## src/rtl/mem_arbiter_if.sv

```systemverilog
// Bus bundle between the two caches, the arbiter and the single RAM port.
// The arbiter takes the slave view; caches and RAM model take the master view.
interface mem_arbiter_if;
    logic        iREN;
    logic [31:0] iaddr;
    logic        iwait;
    logic [31:0] iload;
    logic        dREN;
    logic        dWEN;
    logic [31:0] daddr;
    logic [31:0] dstore;
    logic        dwait;
    logic [31:0] dload;
    logic        ramREN;
    logic        ramWEN;
    logic [31:0] ramaddr;
    logic [31:0] ramstore;
    logic [31:0] ramload;
    logic [1:0]  ramstate;

    modport slave (
        input  iREN, iaddr, dREN, dWEN, daddr, dstore, ramload, ramstate,
        output iwait, iload, dwait, dload, ramREN, ramWEN, ramaddr, ramstore
    );

    modport master (
        output iREN, iaddr, dREN, dWEN, daddr, dstore, ramload, ramstate,
        input  iwait, iload, dwait, dload, ramREN, ramWEN, ramaddr, ramstore
    );
endinterface

```

## src/rtl/mem_arbiter.sv

```systemverilog
// Registered-grant arbiter putting icache fills and dcache reads/writes onto
// one RAM port; outputs are combinational from state and live inputs.
module mem_arbiter #(
    parameter bit FAIR   = 1'b1,
    parameter int ECNT_W = 8
) (
    input  logic              CLK,
    input  logic              nRST,
    mem_arbiter_if.slave      bus,
    output logic [ECNT_W-1:0] err_cnt
);
    localparam logic [1:0] RS_ACCESS = 2'd2;
    localparam logic [1:0] RS_ERROR  = 2'd3;

    typedef enum logic [1:0] {IDLE, ISERV, DSERV} state_t;

    state_t            r_state, w_next;
    logic              r_last_d, w_last_d_next;
    logic [ECNT_W-1:0] r_err_cnt;
    logic              w_err;
    logic              w_ireq, w_dreq;

    assign w_ireq  = bus.iREN;
    assign w_dreq  = bus.dREN | bus.dWEN;
    assign err_cnt = r_err_cnt;

    always_ff @(posedge CLK) begin
        if (!nRST) begin
            r_state   <= IDLE;
            r_last_d  <= 1'b0;
            r_err_cnt <= '0;
        end else begin
            r_state  <= w_next;
            r_last_d <= w_last_d_next;
            if (w_err && (r_err_cnt != {ECNT_W{1'b1}}))
                r_err_cnt <= r_err_cnt + 1'b1;
        end
    end

    always_comb begin
        w_next        = r_state;
        w_last_d_next = r_last_d;
        w_err         = 1'b0;
        bus.iwait     = 1'b1;
        bus.dwait     = 1'b1;
        bus.iload     = '0;
        bus.dload     = '0;
        bus.ramREN    = 1'b0;
        bus.ramWEN    = 1'b0;
        bus.ramaddr   = '0;
        bus.ramstore  = '0;
        case (r_state)
            IDLE: begin
                if (w_ireq && w_dreq)
                    w_next = (FAIR && r_last_d) ? ISERV : DSERV;
                else if (w_dreq)
                    w_next = DSERV;
                else if (w_ireq)
                    w_next = ISERV;
            end
            ISERV: begin
                bus.ramaddr = bus.iaddr;
                // A dropped iREN abandons the fetch even if RAM reports ACCESS.
                if (!bus.iREN) begin
                    w_next = IDLE;
                end else begin
                    bus.ramREN = 1'b1;
                    if (bus.ramstate == RS_ACCESS) begin
                        bus.iwait     = 1'b0;
                        bus.iload     = bus.ramload;
                        w_next        = IDLE;
                        w_last_d_next = 1'b0;
                    end else if (bus.ramstate == RS_ERROR) begin
                        w_err = 1'b1;
                    end
                end
            end
            DSERV: begin
                bus.ramaddr = bus.daddr;
                if (!w_dreq) begin
                    w_next = IDLE;
                end else begin
                    if (bus.dWEN) begin
                        bus.ramWEN   = 1'b1;
                        bus.ramstore = bus.dstore;
                    end else begin
                        bus.ramREN = 1'b1;
                    end
                    if (bus.ramstate == RS_ACCESS) begin
                        bus.dwait     = 1'b0;
                        bus.dload     = bus.dWEN ? 32'd0 : bus.ramload;
                        w_next        = IDLE;
                        w_last_d_next = 1'b1;
                    end else if (bus.ramstate == RS_ERROR) begin
                        w_err = 1'b1;
                    end
                end
            end
            default: w_next = IDLE;
        endcase
    end
endmodule
```

## src/flat_wrapper.sv

```systemverilog
// flat-port wrapper written by rule: the top's interface ports become plain ports
module mem_arbiter_flat 
#(
    parameter bit FAIR   = 1'b1,
    parameter int ECNT_W = 8
)
  (CLK, nRST, err_cnt, bus_iREN, bus_iaddr, bus_dREN, bus_dWEN, bus_daddr, bus_dstore, bus_ramload, bus_ramstate, bus_iwait, bus_iload, bus_dwait, bus_dload, bus_ramREN, bus_ramWEN, bus_ramaddr, bus_ramstore);
  mem_arbiter_if bus_i ();
  input  logic CLK;
  input  logic nRST;
  output logic [ECNT_W-1:0] err_cnt;
  input wire logic [$bits(bus_i.iREN)-1:0] bus_iREN;
  input wire logic [$bits(bus_i.iaddr)-1:0] bus_iaddr;
  input wire logic [$bits(bus_i.dREN)-1:0] bus_dREN;
  input wire logic [$bits(bus_i.dWEN)-1:0] bus_dWEN;
  input wire logic [$bits(bus_i.daddr)-1:0] bus_daddr;
  input wire logic [$bits(bus_i.dstore)-1:0] bus_dstore;
  input wire logic [$bits(bus_i.ramload)-1:0] bus_ramload;
  input wire logic [$bits(bus_i.ramstate)-1:0] bus_ramstate;
  output wire logic [$bits(bus_i.iwait)-1:0] bus_iwait;
  output wire logic [$bits(bus_i.iload)-1:0] bus_iload;
  output wire logic [$bits(bus_i.dwait)-1:0] bus_dwait;
  output wire logic [$bits(bus_i.dload)-1:0] bus_dload;
  output wire logic [$bits(bus_i.ramREN)-1:0] bus_ramREN;
  output wire logic [$bits(bus_i.ramWEN)-1:0] bus_ramWEN;
  output wire logic [$bits(bus_i.ramaddr)-1:0] bus_ramaddr;
  output wire logic [$bits(bus_i.ramstore)-1:0] bus_ramstore;
  assign bus_i.iREN = bus_iREN;
  assign bus_i.iaddr = bus_iaddr;
  assign bus_i.dREN = bus_dREN;
  assign bus_i.dWEN = bus_dWEN;
  assign bus_i.daddr = bus_daddr;
  assign bus_i.dstore = bus_dstore;
  assign bus_i.ramload = bus_ramload;
  assign bus_i.ramstate = bus_ramstate;
  assign bus_iwait = bus_i.iwait;
  assign bus_iload = bus_i.iload;
  assign bus_dwait = bus_i.dwait;
  assign bus_dload = bus_i.dload;
  assign bus_ramREN = bus_i.ramREN;
  assign bus_ramWEN = bus_i.ramWEN;
  assign bus_ramaddr = bus_i.ramaddr;
  assign bus_ramstore = bus_i.ramstore;
  mem_arbiter #(.FAIR(FAIR), .ECNT_W(ECNT_W)) u_core (.CLK(CLK), .nRST(nRST), .bus(bus_i), .err_cnt(err_cnt));
endmodule
```

## config.mk

```make
export PLATFORM = ihp-sg13g2
export DESIGN_NAME = mem_arbiter_flat
export DESIGN_NICKNAME = d
export VERILOG_FILES = /design/src/rtl/mem_arbiter_if.sv /design/src/rtl/mem_arbiter.sv /design/src/flat_wrapper.sv
export SDC_FILE = /design/constraint.sdc
export NUM_CORES = 1
export LEC_CHECK = 0
export ABC_AREA = 1
export ABC_CLOCK_PERIOD_IN_PS = 3300
export BUFFER_PORTS_ARGS = -buffer_cell sg13g2_buf_2
export CORE_MARGIN = 30
export CORE_UTILIZATION = 36
export DETAILED_ROUTE_END_ITERATION = 12
export PLACE_DENSITY = 0.89
export SETUP_SLACK_MARGIN = 0.05
export SLEW_MARGIN = 10
export SYNTH_ARGS = -nofsm -noshare
export SYNTH_HDL_FRONTEND = slang
export SYNTH_SLANG_ARGS = --single-unit
export TNS_END_PERCENT = 1
```

## constraint.sdc

```tcl
create_clock -name CLK -period 3.3 [get_ports CLK]
set_clock_uncertainty 0.15 [all_clocks]
set_input_delay 0.33 -clock CLK [delete_from_list [all_inputs] [get_ports CLK]]
set_output_delay 0.33 -clock CLK [all_outputs]
set_load 0.005 [all_outputs]
```

Yosys cells after proc, flatten, opt, wreduce, memory -nomap -nowiden --
Index checks and enable logic that the tools add are counted.
Storage, ports and cells: register bits after elaboration 11, bits in latches 0, bits in writable memories 0, bits in read-only memories 0, output and inout port bits 140, memories kept 0
Cells by class: add/sub/neg operators 1, multiply operators 0, divide/modulo/power cells 0, $lt $le $gt $ge 0, equal/unequal tests 10, shift operators 0, multiplexer cells 41, bitwise operators 1, reduce and logical (&&, ||, !) cells 5
Operator list (count):
- $mux 32 | 10
- $pmux 32 s2 | 1
- $mux 1 | 19
- $mux 2 | 7
- $add 8x1->8 const B | 1
- $ne 8x8->1 const B | 1
- $eq 2x2->1 const B | 3
- $ne 2x1->1 const B | 3
- $pmux 1 s2 | 3
- $pmux 2 s3 | 1
- $reduce_and 5->1 | 1
- $ne 4x2->1 const B | 1
- $eq 2x1->1 const B | 1
- $logic_and 1x1->1 | 2
- $logic_not 2->1 | 1
- $ne 2x2->1 const B | 1
- $reduce_bool 2->1 | 1
- $or 1x1->1 | 1

Longest topological paths before layout --
Gate-level depths: netlist (run 1).
depth after elaboration 6, gate-level depth with buffers 9, mapped depth without buffers 9

Worst setup path before layout (run 1) --
No wires, ideal clock.
path kind input port to output port, start point in bus_ramstate[1], end point out bus_dload[10], arrival time 0.893 ns, data required time 2.820 ns, setup slack 1.927 ns, cell stages on the path 5, cells stage by stage nor2b_1 -> nand3_1 -> buf_1 -> buf_1 -> nor2_1
Between the ends: word-level cells in the longest chain between the ends 4
Ends and longest elaborated chain:
- from (decl) | line flat_wrapper.sv:19 | input wire logic [$bits(bus_i.ramstate)-1:0] bus_ramstate;
- $eq 2x2->1 | line mem_arbiter.sv:89 | if (bus.ramstate == RS_ACCESS) begin
- $mux 32 | line mem_arbiter.sv:89
- $mux 32 | line mem_arbiter.sv:80 | if (!w_dreq) begin
- $mux 32 | line mem_arbiter.sv:52 | case (r_state)
- to (decl) | line flat_wrapper.sv:23 | output wire logic [$bits(bus_i.dload)-1:0] bus_dload;
No other way between the ends.

Final worst setup path (run 1) --
start point reg u_core.r_state[0], end point out bus_dload[11]
Between the ends: word-level cells in the longest chain between the ends 2
Ends and longest elaborated chain:
- from (decl) | line mem_arbiter.sv:17 | state_t r_state, w_next;
- from (signal assigned) | line mem_arbiter.sv:33 | r_state <= w_next;
- $eq 2x2->1 | line mem_arbiter.sv:52
- $mux 32 | line mem_arbiter.sv:52
No other way between the ends.

==> flow_metrics.env, run 1 <==
export IMPL_yosysSeqAreaShare=0.1810
export IMPL_drv_fanout=0
export IMPL_synth_top_area_cell="dfrbpq_1"
export IMPL_final_setup_viol_count=0
export IMPL_rrSetupSlack_ns=1.84
export IMPL_worst_hold_path_type="in -> reg"
export IMPL_cp_end_kind="output pin"
export IMPL_die_y_um=150.9
export IMPL_vias_per_cell=4.574
export IMPL_cts_root_buf="buf_4"
export IMPL_dieArea_sq_um=22780
export IMPL_rsz0062_at_grt="false"
export IMPL_nets=761
export IMPL_cts_sinks=11
export IMPL_drc=0
export IMPL_start_util=0.3795
export IMPL_path_cells="inv_1, nand2_2, nor2_2, nand3_1, buf_1, buf_1, buf_1, nor2_1, buf_2"
export IMPL_crit_path_max_fanout=7
export IMPL_hold_depth=3
export IMPL_power_uw=447.0
export IMPL_final_area_sq_um=5641
export IMPL_cts_made_buffers=3
export IMPL_grt_total_usage=0.09805
export IMPL_row_count=23
export IMPL_arrival_ns=1.48
export IMPL_cpPeakStageDelay_ns=0.22
export IMPL_dp_hpwl_mm=16.55
export IMPL_grt_overflow=0
export IMPL_synth_top_cells_by_area="dfrbpq_1, nor2_1, inv_1, nor2b_1, o21ai_1"
export IMPL_area_growth_pct=89.46
export IMPL_crit_required_ns=2.82
export IMPL_layout_drive_gt1_share=0.4576
export IMPL_tightest_slew_ns=0.3468
export IMPL_drt_total_wl_mm=17.76
export IMPL_power_density_nw_per_um2=79.25
export IMPL_cp_common_cell="buf_1"
export IMPL_metal2_length_mm=9.181
export IMPL_cts_setup_buffers=0
export IMPL_grt_pass1_vias=2693
export IMPL_reg2regPathDepth=6
export IMPL_core_area_sq_um=7845
export IMPL_wl_metal4_um=414
export IMPL_fmax_mhz=511.3
export IMPL_tritoncts="done"
export IMPL_max_cap_violations=0
export IMPL_cts_max_level=1
export IMPL_crit_slowest_cell="nand3_1"
export IMPL_fillers=429
export IMPL_synth_top_cell_area_share=0.1810
export IMPL_die_width_um=150.9
export IMPL_cts_resized=0
export IMPL_dr_pass1_iters=4
export IMPL_min_to="u_core.err_cnt[0]"
export IMPL_status="finished clean"
export IMPL_wl_per_cell_um=28.41
export IMPL_cts_hold_buf=0
export IMPL_clk_path_buf_depth=2
export IMPL_ant_nets=0
export IMPL_place_area_sq_um=5592
export IMPL_layout_common_cells="buf_2, inv_1, nor2_1"
export IMPL_worstSetupPathType="reg -> out"
export IMPL_clk_pin_slew_ns=0.05
export IMPL_drt_iter0_markers=200
export IMPL_cp_start_kind="flip-flop"
export IMPL_final_common_cell="buf_2"
export IMPL_yosysWarnings=1
export IMPL_ys_seq_elements=11
export IMPL_vias=2859
export IMPL_fin_crit_sh=0.5927
export IMPL_max_slew_margin_rel=0.8617
export IMPL_portBuffers=274
export IMPL_dp_cells=621
export IMPL_syn_instance_count=329
export IMPL_syn_area_sq_um=2977
export IMPL_fin_tns_setup_ns=0
export IMPL_r2r_start="u_core.err_cnt[0]"
export IMPL_grt_max_degree=9
export IMPL_finalNonFillerCells=625
export IMPL_io_pins=275
export IMPL_place_congestion=0.6789
export IMPL_clk_latency_ns=0.17
export IMPL_rr_endpoint="u_core.err_cnt[0]"
export IMPL_diodes=0
export IMPL_min_delay_start="nRST"
export IMPL_p_leak_uw=0.1768
export IMPL_finalMaxSlewViolations=0
export IMPL_hold_viol_final=0
export IMPL_ys_types=23
export IMPL_antenna_found_initial=0
export IMPL_vdd_drop_max_mv=1.147
export IMPL_fin_crit_ns=1.956
export IMPL_taps=0
export IMPL_synth_area_per_cell_sq_um=9.050
export IMPL_wl_metal3_mm=8.162
export IMPL_yosys_most_used_dff="dfrbpq_1"
export IMPL_grt_pass1_wl_mm=22.99
==> metrics by stage <==
stage	hold slack, ns	utilization	setup WS, ns
2_1_floorplan	0.1416	-	1.927
3_3_place_gp	0.1640	0.7128	1.449
3_5_place_dp	0.1687	0.7128	1.382
4_1_cts	0.1818	0.7190	1.340
5_1_grt	0.1829	0.7190	1.185
6_report	0.1822	0.7190	1.344
==> sequential cells by signal (all words and copies together), names as in the netlist <==
| signal | flops |
|---|---|
| u_core.r_state | 2 |
| u_core.err_cnt | 8 |
| u_core.r_last_d | 1 |
==> where the power goes <==
group	internal [uW]	switching [uW]
sequential	185	2.75
clock	34.3	28.8
combinational	101	94.2
==> per-layer routing <==
layer	share of wire	global-route usage
Metal2	0.52	0.2466
Metal3	0.46	0.1548
Metal4	0.023	0.001434
Metal5	0	0
==> worst max path at each step <==
stage                 startpoint            end  slack (ns)
4_1_cts        u_core.r_state[0]   bus_dload[4]        1.34
3_5_place_dp     bus_ramstate[1]   bus_dload[4]        1.38
3_3_place_gp     bus_ramstate[1]   bus_dload[4]        1.45
2_1_floorplan    bus_ramstate[1]  bus_dload[10]        1.93
5_1_grt        u_core.r_state[0]  bus_dload[11]        1.19
6_report       u_core.r_state[0]  bus_dload[11]        1.34
==> synth_stat cells (3+ instances only) <==
| cell type | number |
|---|---|
| buf_1 | 16 |
| a22oi_1 | 3 |
| nor2b_1 | 33 |
| nor2_1 | 73 |
| nor2_2 | 4 |
| xnor2_1 | 4 |
| o21ai_1 | 33 |
| dfrbpq_1 | 11 |
| inv_1 | 76 |
| nand2_2 | 3 |
| a21oi_1 | 7 |
| nand2_1 | 41 |
| nand3_1 | 15 |
==> final cells by class <==
cell class              count  area (sq um)  area share
flip-flops and latches     11         538.9     0.09553
multi-input cells         224          1892      0.3355
inverters                  76         413.7     0.07334
repair buffers            299          2667      0.4728
tie cells                  11         79.83     0.01415
clock buffers               3         43.55    0.007720
clock inverters             1         5.443   0.0009649
==> worst max-delay path: cells and delay by family (launching register included) <==
family | cells | cell delay, ns
buffers and inverters | 5 | 0.58
and+or+nand+nor | 4 | 0.54
DFF | 1 | 0.19
==> kinds of logic after synthesis <==
group	after synthesis	synth area share
AOI/OAI and AO/OA	45	0.1420
xor gates and xnor gates	5	0.02438
buffers and inverters	93	0.1810
DFF	11	0.1810
other	1	0.002438
and+or+nand+nor	174	0.4692
Power figures use the tool's default switching activity.
==> run 2, diff against run 1 <==
--- a/config.mk
+++ b/config.mk
@@ -6,12 +6,12 @@
 export NUM_CORES = 1
 export LEC_CHECK = 0
 export ABC_AREA = 1
-export ABC_CLOCK_PERIOD_IN_PS = 3300
+export ABC_CLOCK_PERIOD_IN_PS = 1600
 export BUFFER_PORTS_ARGS = -buffer_cell sg13g2_buf_2
 export CORE_MARGIN = 30
-export CORE_UTILIZATION = 36
+export CORE_UTILIZATION = 30
 export DETAILED_ROUTE_END_ITERATION = 12
-export PLACE_DENSITY = 0.89
+export PLACE_DENSITY = 0.79
 export SETUP_SLACK_MARGIN = 0.05
 export SLEW_MARGIN = 10
 export SYNTH_ARGS = -nofsm -noshare
==> constraint.sdc (replaced) <==
create_clock -name CLK -period 1.6 [get_ports CLK]
set_clock_uncertainty 0.15 [all_clocks]
set_input_delay 0.16 -clock CLK [delete_from_list [all_inputs] [get_ports CLK]]
set_output_delay 0.16 -clock CLK [all_outputs]
set_load 0.005 [all_outputs]
==> flow_metrics.env, run 2 (synthesized netlist as in run 1, its figures left out) <==
export IMPL_status="finished clean"
export IMPL_p_clk_frac=0.144
export IMPL_fmax_mhz=676.2
export IMPL_antenna_found_initial=0
export IMPL_nets=767
export IMPL_finalMaxSlewViolations=0
export IMPL_crit_slowest_cell="dfrbpq_1"
export IMPL_grt_max_degree=9
export IMPL_r2r_start="u_core.err_cnt[0]"
export IMPL_final_setup_viol_count=0
export IMPL_path_cells="nand2b_1, buf_1, buf_1, buf_2, o21ai_1, buf_2"
export IMPL_taps=0
export IMPL_multi_input_area_sq_um=1907
export IMPL_path_delay_family="buffers and inverters"
export IMPL_cpPeakStageDelay_ns=0.20
export IMPL_layout_common_cells="buf_2, inv_1, nor2_1"
export IMPL_cts_sinks=11
export IMPL_cts_max_level=1
export IMPL_cp_end_kind="output pin"
export IMPL_seq_power_share=0.413
export IMPL_fin_tns_setup_ns=0
export IMPL_cp_startpoint="u_core.r_state[1]"
export IMPL_drv_fanout=0
export IMPL_die_y_um=159.6
export IMPL_core_area_sq_um=9765
export IMPL_final_common_cell="buf_2"
export IMPL_wl_per_cell_um=28.16
export IMPL_clk_latency_ns=0.17
export IMPL_p_int_uw=668.7
export IMPL_path_buf_inv=4
export IMPL_fin_crit_ns=1.479
export IMPL_hold_viol_final=0
export IMPL_crit_path_max_fanout=8
export IMPL_fin_crit_sh=0.9243
export IMPL_drc=0
export IMPL_diodes=0
export IMPL_cts_made_buffers=3
export IMPL_final_area_sq_um=5728
export IMPL_start_util=0.3049
export IMPL_tightest_slew_ns=0.2845
export IMPL_io_pins=275
export IMPL_p_sw_frac=0.2874
export IMPL_cp_start_kind="flip-flop"
export IMPL_place_area_sq_um=5614
export IMPL_place_congestion=0.6489
export IMPL_rsz0062_at_grt="true"
export IMPL_max_cap_violations=0
export IMPL_drt_iter0_markers=130
export IMPL_area_growth_pct=92.38
export IMPL_grt_total_usage=0.08743
export IMPL_arrival_ns=1.17
export IMPL_die_width_um=159.6
export IMPL_dr_pass1_iters=4
export IMPL_tritoncts="done"
export IMPL_vias_per_cell=4.572
export IMPL_min_delay_start="nRST"
export IMPL_layout_drive_gt1_share=0.4754
export IMPL_max_slew_margin_rel=0.8865
export IMPL_dp_hpwl_mm=16.44
export IMPL_portBuffers=274
export IMPL_grt_pass1_wl_mm=23.62
export IMPL_crit_required_ns=1.29
export IMPL_dieArea_sq_um=25480
export IMPL_reg2regPathDepth=6
export IMPL_power_frac_comb=0.443
export IMPL_worst_hold_path_type="in -> reg"
export IMPL_worstSetupPathType="reg -> out"
export IMPL_grt_overflow=0
export IMPL_ant_nets=0
export IMPL_p_leak_uw=0.2798
export IMPL_power_density_nw_per_um2=163.9
export IMPL_fillers=647
export IMPL_p_switching_uw=269.8
export IMPL_clk_pin_slew_ns=0.04
export IMPL_min_to="u_core.err_cnt[6]"
export IMPL_hold_depth=3
export IMPL_cts_root_buf="buf_4"
export IMPL_row_count=26
export IMPL_grt_pass1_vias=2790
export IMPL_area_sequential_sq_um=540.7
export IMPL_clk_path_buf_depth=2
export IMPL_largest_reg_flops=8
export IMPL_drt_total_wl_mm=17.77
export IMPL_vias=2885
export IMPL_rrSetupSlack_ns=0.23
export IMPL_vdd_drop_max_mv=2.991
export IMPL_rr_endpoint="u_core.err_cnt[1]"
## run 2: changes by cell type in the layout (fill, tap and decap cells not counted), sizes merged
cell | before | now
buf | 302 | 308
## run 2: metrics by stage
stage	cells	util	total power [uW]	worst slack, ns	hold WS, ns
after floorplan	339	-	544.6	0.4146	0.09707
after global placement	623	0.5749	788.7	0.2820	0.1604
after detailed placement	623	0.5749	797.3	0.2200	0.1726
after CTS	629	0.5821	934.2	0.04144	0.006960
after global routing	631	0.5866	988.8	0.03436	0.01244
final	631	0.5866	938.8	0.1212	0.01375
## run 2: area by class of cell
class | instances | share of cell area
clock inverter | 1 | 0.0009503
inverter | 76 | 0.07222
clock buffer | 3 | 0.007602
multi-input combinational | 224 | 0.3329
sequential | 11 | 0.09439
timing repair buffer | 305 | 0.4780
tie | 11 | 0.01394
## run 2: how the worst max path moves through the flow
| stage | endpoint | slack (ns) | cells past startpoint |
|---|---|---|---|
| 5_1_grt | bus_ramaddr[14] | 0.03 | 6 |
| 4_1_cts | bus_ramaddr[31] | 0.04 | 6 |
| 2_1_floorplan | u_core.err_cnt[0] | 0.41 | 6 |
| 3_3_place_gp | bus_dload[30] | 0.28 | 6 |
| 6_report | bus_ramaddr[14] | 0.12 | 6 |
| 3_5_place_dp | bus_dload[10] | 0.22 | 7 |
## run 2: layer usage
metal   track usage  routed length [um]
Metal2       0.2243               10100
Metal3       0.1344                7467
Metal4     0.001220                 197
Metal5            0                   0
## run 2: timing repair
item | CTS | global route
resized for setup | 0 | 12
hold buffers | 0 | 0
setup buffers | 2 | 2
pin swaps | 1 | 2
endpoints found under the setup margin | 18 | 72
## run 2: worst min-delay path, stage by stage
cell     delay (ns)
buf_2          0.07
o21ai_1        0.04
a21oi_1        0.03
## run 2: power groups by stage
stage | clock network (uW) | registers (uW) | logic [uW]
floorplan | 0 | 392 | 153
global placement | 0 | 392 | 397
detailed placement | 0 | 392 | 405
CTS | 139 | 387 | 408
global route | 149 | 388 | 452
finish | 135 | 388 | 416
==> run 3, diff against run 2 <==
--- a/config.mk
+++ b/config.mk
@@ -7,11 +7,12 @@
 export LEC_CHECK = 0
 export ABC_AREA = 1
 export ABC_CLOCK_PERIOD_IN_PS = 1600
-export BUFFER_PORTS_ARGS = -buffer_cell sg13g2_buf_2
 export CORE_MARGIN = 30
-export CORE_UTILIZATION = 30
+export CORE_UTILIZATION = 55
+export CTS_CLUSTER_SIZE = 4
 export DETAILED_ROUTE_END_ITERATION = 12
-export PLACE_DENSITY = 0.79
+export DONT_BUFFER_PORTS = 1
+export PLACE_DENSITY = 0.73
 export SETUP_SLACK_MARGIN = 0.05
 export SLEW_MARGIN = 10
 export SYNTH_ARGS = -nofsm -noshare
==> flow_metrics.env, run 3 (synthesized netlist as in run 1, its figures left out) <==
export IMPL_tightest_slew_ns=0.1908
export IMPL_clk_latency_ns=0.17
export IMPL_drt_total_wl_mm=14.25
export IMPL_fin_crit_ns=1.430
export IMPL_setup_worst_path_end="bus_dload[10]"
export IMPL_grt_total_usage=0.1023
export IMPL_post_route_util=0.6184
export IMPL_rr_endpoint="u_core.err_cnt[1]"
export IMPL_rrSetupSlack_ns=0.27
export IMPL_max_slew_margin_rel=0.9239
export IMPL_nets=493
export IMPL_cp_end_kind="output pin"
export IMPL_p_leak_uw=0.1333
export IMPL_worstSetupPathType="reg -> out"
export IMPL_area_sequential_sq_um=538.9
export IMPL_grt_pass1_vias=1944
export IMPL_final_common_cell="inv_1"
export IMPL_cts_sinks=11
export IMPL_status="finished clean"
export IMPL_clk_pin_slew_ns=0.05
export IMPL_core_area_sq_um=5240
export IMPL_finalMaxSlewViolations=0
export IMPL_worst_hold_path_type="in -> reg"
export IMPL_largest_reg_flops=8
export IMPL_cts_made_buffers=3
export IMPL_area_growth_pct=8.836
export IMPL_rsz0062_at_grt="false"
export IMPL_multi_input_area_sq_um=1912
export IMPL_cp_start_kind="flip-flop"
export IMPL_cts_root_buf="buf_4"
export IMPL_drc=0
export IMPL_vias_per_cell=5.608
export IMPL_path_cells="inv_1, nand2_2, nor2_2, nand3_1, buf_4, buf_1, nor2_1"
export IMPL_grt_overflow=0
export IMPL_fin_tns_setup_ns=0
export IMPL_worst_path_stages=7
export IMPL_cts_max_level=1
export IMPL_vias=2002
export IMPL_clk_path_buf_depth=2
export IMPL_layout_common_cells="inv_1, nor2_1, nand2_1"
export IMPL_fillers=313
export IMPL_path_delay_family="simple AND/OR/NAND/NOR gates"
export IMPL_final_setup_viol_count=0
export IMPL_fin_crit_sh=0.8940
export IMPL_row_count=19
export IMPL_die_width_um=133.6
export IMPL_r2r_start="u_core.err_cnt[0]"
export IMPL_layout_drive_gt1_share=0.05882
export IMPL_crit_required_ns=1.29
export IMPL_dieArea_sq_um=17840
export IMPL_taps=0
export IMPL_place_congestion=0.6996
export IMPL_start_util=0.5682
export IMPL_reg2regPathDepth=7
export IMPL_dp_hpwl_mm=13.29
export IMPL_hold_viol_final=0
export IMPL_ant_nets=0
export IMPL_drt_iter0_markers=112
export IMPL_die_y_um=133.6
export IMPL_fmax_mhz=699.1
export IMPL_cpPeakStageDelay_ns=0.20
export IMPL_arrival_ns=1.12
export IMPL_tritoncts="done"
export IMPL_crit_path_max_fanout=8
export IMPL_dr_pass1_iters=4
export IMPL_drv_fanout=0
export IMPL_max_cap_violations=0
export IMPL_crit_slowest_cell="dfrbpq_1"
export IMPL_path_buf_inv=3
export IMPL_vdd_drop_max_mv=1.712
export IMPL_wl_per_cell_um=39.91
export IMPL_portBuffers=0
export IMPL_diodes=0
export IMPL_antenna_found_initial=0
export IMPL_power_density_nw_per_um2=226.9
export IMPL_cp_startpoint="u_core.r_state[0]"
export IMPL_io_pins=275
export IMPL_grt_max_degree=9
export IMPL_grt_pass1_wl_mm=18.56
run 3: cell types whose count changed in the layout (fill, tap and decap cells not counted), sizes merged:
cell / delta
buf: -275
dlygate4sd3: +1
run 3: area by class of cell:
| class | instances | share of cell area |
|---|---|---|
| Inverter | 76 | 0.1282 |
| Clock inverter | 1 | 0.001680 |
| Clock buffer | 3 | 0.01344 |
| Multi-Input combinational cell | 224 | 0.5901 |
| Timing Repair Buffer | 31 | 0.07559 |
| Sequential cell | 11 | 0.1663 |
| Tie cell | 11 | 0.02464 |
run 3: repair_timing:
item | CTS | global route
hold buffers | 1 | 0
setup buffers | 0 | 1
endpoints found under the hold margin | 3 | 0
gates resized for setup | 0 | 7
setup endpoints to repair | 0 | 70
run 3: worst min-delay path by stage:
stage / startpoint / to / slack (ns) / depth (start not counted)
after floorplan: nRST / u_core.err_cnt[6] / 0.1 / 2
after global placement: nRST / u_core.err_cnt[6] / 0.11 / 2
after detailed placement: nRST / u_core.err_cnt[6] / 0.11 / 2
after CTS: nRST / u_core.err_cnt[3] / 0.05 / 2
after global routing: bus_iREN / u_core.r_state[1] / 0.05 / 3
final: nRST / u_core.err_cnt[3] / 0.04 / 2
run 3: worst register-to-register path: cells and delay by family, from the launching register on:
kind / cells / stage delay, ns
DFF: 1 / 0.26
and+or+nand+nor: 7 / 0.81
run 3: stage by stage:
stage / hold slack [ns] / total power [uW] / cell area [sq um] / cells / setup slack [ns]
4_1_cts: 0.04651 / 735.0 / 3202 / 356 / 0.06240
3_5_place_dp: 0.1080 / 601.0 / 3137 / 351 / 0.2582
6_report: 0.03862 / 735.4 / 3241 / 357 / 0.1696
3_3_place_gp: 0.1085 / 597.4 / 3137 / 351 / 0.2951
2_1_floorplan: 0.09707 / 544.6 / 3050 / 339 / 0.4146
5_1_grt: 0.05303 / 776.8 / 3241 / 357 / 0.03936
run 3: where the power goes:
group | total [uW] | switching [uW] | internal (uW)
clock | 132 | 61.1 | 70.8
sequential | 389 | 6.22 | 382
combinational | 215 | 144 | 70.5
run 3: routing by layer:
layer	vias up	global-route usage	part of all wire	routed length (um)
Metal5	-	0	0	0
Metal3	44	0.1660	0.46	6618
Metal1	1020	-	-	-
Metal4	0	0	0.015	214
Metal2	938	0.2520	0.52	7415
